--- config.mk ---
export PLATFORM = asap7
export DESIGN_NAME = wb_regfile_flat
export DESIGN_NICKNAME = d
export VERILOG_FILES = /design/src/rtl/wb_regfile_pkg.sv /design/src/rtl/wb_regfile_if.sv /design/src/rtl/wb_mux.sv /design/src/rtl/wb_regfile.sv /design/src/flat_wrapper.sv
export SDC_FILE = /design/constraint.sdc
export NUM_CORES = 2
export LEC_CHECK = 0
export BUFFER_PORTS_ARGS = -buffer_cell BUFx2_ASAP7_75t_R
export CAP_MARGIN = 20
export CORE_MARGIN = 1
export CORE_UTILIZATION = 42
export CORNER = BC
export CTS_BUF_LIST = BUFx16f_ASAP7_75t_R
export CTS_CLUSTER_DIAMETER = 10
export DETAILED_ROUTE_END_ITERATION = 10
export PLACE_DENSITY = 0.68
export SLEW_MARGIN = 15
export SYNTH_ARGS = -nofsm -noshare
export SYNTH_HDL_FRONTEND = slang
export SYNTH_SLANG_ARGS = --single-unit
--- constraint.sdc ---
# times in ps, capacitances in fF
create_clock -name clk -period 3300 [get_ports clk]
set_input_delay 825 -clock clk [delete_from_list [all_inputs] [get_ports clk]]
set_output_delay 825 -clock clk [all_outputs]
set_load 1 [all_outputs]
--- src/rtl/wb_regfile_pkg.sv ---
// Shared constants for the write-back stage and register file.
// Holds the default data and address widths, the bit positions inside the
// 2-bit WB control field, and the index of the hardwired-zero register.
package wb_regfile_pkg;

  localparam int unsigned DW_DEF = 32;
  localparam int unsigned AW_DEF = 5;

  // Bit positions inside the WB control field coming from MEM/WB.
  localparam int unsigned WB_REGWRITE = 1;
  localparam int unsigned WB_MEMTOREG = 0;

  localparam int unsigned REG_ZERO = 0;

endpackage

--- src/rtl/wb_regfile_if.sv ---
// Bundle of MEM/WB write-back signals, decode-stage read ports and debug outputs.
//   WB      : write-back control, WB[1]=RegWrite, WB[0]=MemToReg
//   RData   : memory read data
//   ALU     : ALU result
//   Mux5    : destination register index
//   RA1/RA2 : read addresses
//   RD1/RD2 : read data
//   WBData  : selected write-back value (to forwarding unit)
//   WBCount : number of committed register writes
// The master modport is the pipeline side; the slave modport is the register file.
interface wb_regfile_if
  import wb_regfile_pkg::*;
#(
  parameter int unsigned DW = DW_DEF,
  parameter int unsigned AW = AW_DEF
);

  logic [1:0]    WB;
  logic [DW-1:0] RData;
  logic [DW-1:0] ALU;
  logic [AW-1:0] Mux5;
  logic [AW-1:0] RA1;
  logic [AW-1:0] RA2;
  logic [DW-1:0] RD1;
  logic [DW-1:0] RD2;
  logic [DW-1:0] WBData;
  logic [31:0]   WBCount;

  modport master (
    output WB, RData, ALU, Mux5, RA1, RA2,
    input  RD1, RD2, WBData, WBCount
  );

  modport slave (
    input  WB, RData, ALU, Mux5, RA1, RA2,
    output RD1, RD2, WBData, WBCount
  );

endinterface

--- src/rtl/wb_mux.sv ---
// 2:1 MemToReg selector producing the write-back value.
// Shared between the register-file write path and the forwarding path.
//   mem_to_reg_i : 1 selects rdata_i, 0 selects alu_i
//   rdata_i      : memory read data
//   alu_i        : ALU result
//   wb_data_o    : selected write-back value
module wb_mux
  import wb_regfile_pkg::*;
#(
  parameter int unsigned DW = DW_DEF
) (
  input  logic          mem_to_reg_i,
  input  logic [DW-1:0] rdata_i,
  input  logic [DW-1:0] alu_i,
  output logic [DW-1:0] wb_data_o
);

  always_comb begin
    wb_data_o = alu_i;
    if (mem_to_reg_i) begin
      wb_data_o = rdata_i;
    end
  end

endmodule

--- src/rtl/wb_regfile.sv ---
// Write-back stage and 32 x 32-bit architectural register file.
// Selects the write-back value, commits it on the rising clock edge, serves two
// combinational read ports and counts committed writes.
//   clk : rising-edge clock
//   rst : asynchronous active-high reset, clears registers and WBCount
//   bus : wb_regfile_if slave modport (MEM/WB inputs, read ports, WBData, WBCount)
// Build option: define WB_BYPASS_EN for a write-first register file, where a read
// of the register being written this cycle returns WBData instead of the old value.
module wb_regfile
  import wb_regfile_pkg::*;
#(
  parameter int unsigned DW = DW_DEF,
  parameter int unsigned AW = AW_DEF
) (
  input logic        clk,
  input logic        rst,
  wb_regfile_if.slave bus
);

  localparam int unsigned NumRegs = 1 << AW;

  logic [DW-1:0] wb_data;
  logic          we;
  logic [DW-1:0] rd1;
  logic [DW-1:0] rd2;

  logic [DW-1:0] regs_q [NumRegs];
  logic [DW-1:0] regs_d [NumRegs];
  logic [31:0]   count_q;
  logic [31:0]   count_d;

  wb_mux #(
    .DW(DW)
  ) u_wb_mux (
    .mem_to_reg_i(bus.WB[WB_MEMTOREG]),
    .rdata_i     (bus.RData),
    .alu_i       (bus.ALU),
    .wb_data_o   (wb_data)
  );

  // Writes to register 0 are dropped here so they never reach the counter either.
  assign we = bus.WB[WB_REGWRITE] && (bus.Mux5 != AW'(REG_ZERO));

  always_comb begin
    for (int i = 0; i < int'(NumRegs); i++) begin
      regs_d[i] = regs_q[i];
    end
    count_d = count_q;
    if (we) begin
      regs_d[bus.Mux5] = wb_data;
      count_d          = count_q + 32'd1;
    end
  end

  always_ff @(posedge clk or posedge rst) begin
    if (rst) begin
      for (int i = 0; i < int'(NumRegs); i++) begin
        regs_q[i] <= '0;
      end
      count_q <= '0;
    end else begin
      for (int i = 0; i < int'(NumRegs); i++) begin
        regs_q[i] <= regs_d[i];
      end
      count_q <= count_d;
    end
  end

  // Reads are gated by rst so the bypass cannot leak WBData while in reset.
  always_comb begin
    rd1 = '0;
    rd2 = '0;
    if (!rst) begin
      if (bus.RA1 != AW'(REG_ZERO)) begin
        rd1 = regs_q[bus.RA1];
`ifdef WB_BYPASS_EN
        if (we && (bus.RA1 == bus.Mux5)) begin
          rd1 = wb_data;
        end
`endif
      end
      if (bus.RA2 != AW'(REG_ZERO)) begin
        rd2 = regs_q[bus.RA2];
`ifdef WB_BYPASS_EN
        if (we && (bus.RA2 == bus.Mux5)) begin
          rd2 = wb_data;
        end
`endif
      end
    end
  end

  assign bus.RD1     = rd1;
  assign bus.RD2     = rd2;
  assign bus.WBData  = wb_data;
  assign bus.WBCount = count_q;

endmodule

--- src/flat_wrapper.sv ---
// flat-port wrapper written by rule: the top's interface ports become plain ports
module wb_regfile_flat import wb_regfile_pkg::*;
#(
  parameter int unsigned DW = DW_DEF,
  parameter int unsigned AW = AW_DEF
)
  (clk, rst, bus_WB, bus_RData, bus_ALU, bus_Mux5, bus_RA1, bus_RA2, bus_RD1, bus_RD2, bus_WBData, bus_WBCount);
  wb_regfile_if #(.DW(DW), .AW(AW)) bus_i ();
  input logic clk;
  input logic rst;
  input wire logic [$bits(bus_i.WB)-1:0] bus_WB;
  input wire logic [$bits(bus_i.RData)-1:0] bus_RData;
  input wire logic [$bits(bus_i.ALU)-1:0] bus_ALU;
  input wire logic [$bits(bus_i.Mux5)-1:0] bus_Mux5;
  input wire logic [$bits(bus_i.RA1)-1:0] bus_RA1;
  input wire logic [$bits(bus_i.RA2)-1:0] bus_RA2;
  output wire logic [$bits(bus_i.RD1)-1:0] bus_RD1;
  output wire logic [$bits(bus_i.RD2)-1:0] bus_RD2;
  output wire logic [$bits(bus_i.WBData)-1:0] bus_WBData;
  output wire logic [$bits(bus_i.WBCount)-1:0] bus_WBCount;
  assign bus_i.WB = bus_WB;
  assign bus_i.RData = bus_RData;
  assign bus_i.ALU = bus_ALU;
  assign bus_i.Mux5 = bus_Mux5;
  assign bus_i.RA1 = bus_RA1;
  assign bus_i.RA2 = bus_RA2;
  assign bus_RD1 = bus_i.RD1;
  assign bus_RD2 = bus_i.RD2;
  assign bus_WBData = bus_i.WBData;
  assign bus_WBCount = bus_i.WBCount;
  wb_regfile #(.DW(DW), .AW(AW)) u_core (.clk(clk), .rst(rst), .bus(bus_i));
endmodule
==> summary.md <==
| Metric | Value |
|---|---|
| Clk buf depth | `3` |
| Worst Setup End Kind | `output pin` |
| First-pass GRT wire length | `42,800 um` |
| Failing checks | `max-slew violations` |
| GPL Wtd Cong | `0.591` |
| RSZ-0062 raised after global routing | `false` |
| CTS tree | `done` |
| Type of the worst min-delay path | `register to register` |
| Overflow after GRT | `0` |
| Commonest non-fill, non-tap cell in the layout | `NAND2x1` |
| Maxcap violations | `0` |
| Yosys reg bits | `1,024` |
| PwrDens | `1570 nW/um^2` |
| Sequential share of the synthesized area | `40.9%` |
| Post-DR vias/cell | `9.23` |
| Initial Util | `42.3%` |
| Mean Syn Cell Area | `0.132 um^2` |
| Status | `finished, violations left` |
| Clock skew | `6.46 ps` |
| Most frequent cells in the layout | `NAND2x1, DFFASRHQNx1, TIEHIx1` |
| Setup Total Neg Slack | `0 ps` |
| Worst slew pin tran | `364 ps` |
| # clock sinks | `1,024` |
| CP Class | `input port to output pin` |
| Total CTS buffers | `58` |
| R2R Setup Slk | `3058 ps` |
| Unique masters post-synth | `36` |
| Final Hold Viols | `0` |
| Buffers on Ports | `210` |
| Hold-fix buffers, CTS | `0` |
| Fraction of layout cells with a size suffix above 1 | `32.6%` |
| Slew margin rel. | `-13.7%` |
| Warnings, synthesis | `1` |
| Crit-path cells | `BUFx8 > BUFx6f > BUFx3 > BUFx3 > OA211x2 > OR3x1 > OA211x2 > OA33x2 > BUFx2` |
| Largest net degree at the start of global routing | `129` |
| Final Critical Period | `2202 ps` |
| Final setup violation count | `0` |
| First-pass iteration count of the detailed router | `6` |
| GRT Resource Usage Total | `14.5%` |
| Std cell rows | `175` |
| Chip Width | `49.6 um` |
| ANT cells | `0` |
| Die area | `2460 um^2` |
| Setup bufs post-CTS | `0` |
| Die height | `49.6 um` |
| Worst-Skew Late Latency | `82 ps` |
| Core Region | `2250 um^2` |
| DRT iter0 DRCs | `2,301` |
| CP required | `2475 ps` |
| DRC | `0` |
| Final nets | `7,930` |
| Root Buffer | `BUFx16f` |
| Total wire length | `30,700 um` |
| Slowest CP cell | `BUFx3` |
| Min Hold Slack | `43.0 ps` |
| PostCTS Resize Cnt | `0` |
| Leading area contributor after synthesis | `DFFASRHQNx1` |
| Async S/R FF share, synth | `100%` |
| Synth Instances | `7,169` |
| Max FO, Critical Path | `113` |
| Peak VDD IR | `0.682 mV` |
| Synth top area cells | `DFFASRHQNx1, NAND2x1, OA21x2` |
| DRT antenna net count | `0` |
| Largest delay share family, worst path | `buffers and inverters` |
| CP startpoint kind | `input port` |
| Post-synth top area share | `40.9%` |
| H-tree depth | `2` |
| Final worst slack | `1098 ps` |
| Critical Path Max Stage Delay | `75 ps` |
| Area grow syn2layout | `6.03%` |
| CP bufs+invs | `5` |
| Post-synth top flop | `DFFASRHQNx1` |
| Layout fillers | `11,045` |
| Clock transition at path regs | `14 ps` |
| Fin. max-slew vios | `54` |
| Via Count | `76,950` |
| Arrival @ worst endpoint | `1377 ps` |
| Fin util | `44.8%` |
| LEAKAGE | `0.548 uW` |
| Per-cell routed wire length | `3.69 um` |
| Crit share post-route | `66.7%` |
| Pre-CTS WS | `1199 ps` |
| Vias in the first global route | `63,977` |
| Top Ports | `211` |
| Synthesized cell area | `950 um^2` |
| Half-perimeter wire length after placement | `17,500 um` |
| Fmax achieved | `454 MHz` |
==> Yosys cell counts (all sizes together) (4+ instances only) <==
| master | instances |
|---|---|
| AND2 | 418 |
| AND3 | 202 |
| AND4 | 63 |
| AO21 | 756 |
| AOI22 | 187 |
| BUF | 748 |
| DFFASRHQN | 1024 |
| INV | 392 |
| NAND2 | 1316 |
| NOR2 | 72 |
| OA21 | 994 |
| OA211 | 588 |
| OA33 | 63 |
| OR2 | 4 |
| OR3 | 279 |
| OR4 | 15 |
| OR5 | 10 |
| XNOR2 | 29 |
==> power breakdown <==
| group | internal, uW | switching (uW) | leakage (uW) |
|---|---|---|---|
| Sequential | 577 | 95.2 | 0.127 |
| Combinational | 303 | 241 | 0.399 |
| Clock | 172 | 187 | 0.0222 |
==> cells by family after synthesis <==
group	share of synthesized area, %
compound gates	28.8
xor+xnor	0.496
buf+inv	7.68
flops	40.9
other cells	0.00461
simple gates	22.1
==> stage by stage <==
stage,power [uW],instances,instance area [um^2]
after floorplan,1180,8192,994
after global placement,1210,8219,981
after detailed placement,1220,8220,981
after CTS,1570,8328,1010
after global routing,1610,8333,1010
final,1580,8333,1010
==> layer usage <==
layer | wire, um | global-route usage, % | part of all wire (%)
M2 | 9490 | 33.1 | 31
M3 | 14800 | 29.5 | 48
M4 | 5210 | 4.90 | 17
M5 | 1260 | 3.53 | 4.1
M6 | 9 | 0.0100 | 0.029
M7 | 2 | 0.0113 | 0.0065
==> registers in the layout (all words and copies together), names as in the netlist <==
register / count
u_core.regs_q: 992
u_core.bus.WBCount: 32
==> cell type report <==
class                   count  area (um^2)  area share [%]
multi-input cells        5004          490            48.6
flip-flops and latches   1024          388            38.6
tie cells                1024         44.8            4.45
repair buffers            343         30.2            2.99
clock buffers              59         18.9            1.88
inverters                 392         17.3            1.72
well taps                 438         12.8            1.27
clock inverters            49         5.16           0.513
==> worst min-delay path, cell delays in order, from the launching register on <==
cell,delay (ps)
DFFASRHQNx1,38
INVx1,10
XNOR2x1,7
==> path summary, 6_finish.rpt <==
check / from / end / cells after the start
worst max-delay path: bus_RA1[1] / bus_RD1[28] / 9
worst min-delay path: u_core.bus.WBCount[31]$_DFFE_PP0P_ / u_core.bus.WBCount[31]$_DFFE_PP0P_ / 2
worst max register to register: u_core.bus.WBCount[1]$_DFFE_PP0P_ / u_core.bus.WBCount[16]$_DFFE_PP0P_ / 5
worst min register to register: u_core.bus.WBCount[31]$_DFFE_PP0P_ / u_core.bus.WBCount[31]$_DFFE_PP0P_ / 2
max in group asynchronous: rst / u_core.regs_q[599]$_DFFE_PP0P_ / 6
min in group asynchronous: rst / u_core.regs_q[494]$_DFFE_PP0P_ / 2
Power figures use the tool's default switching activity.
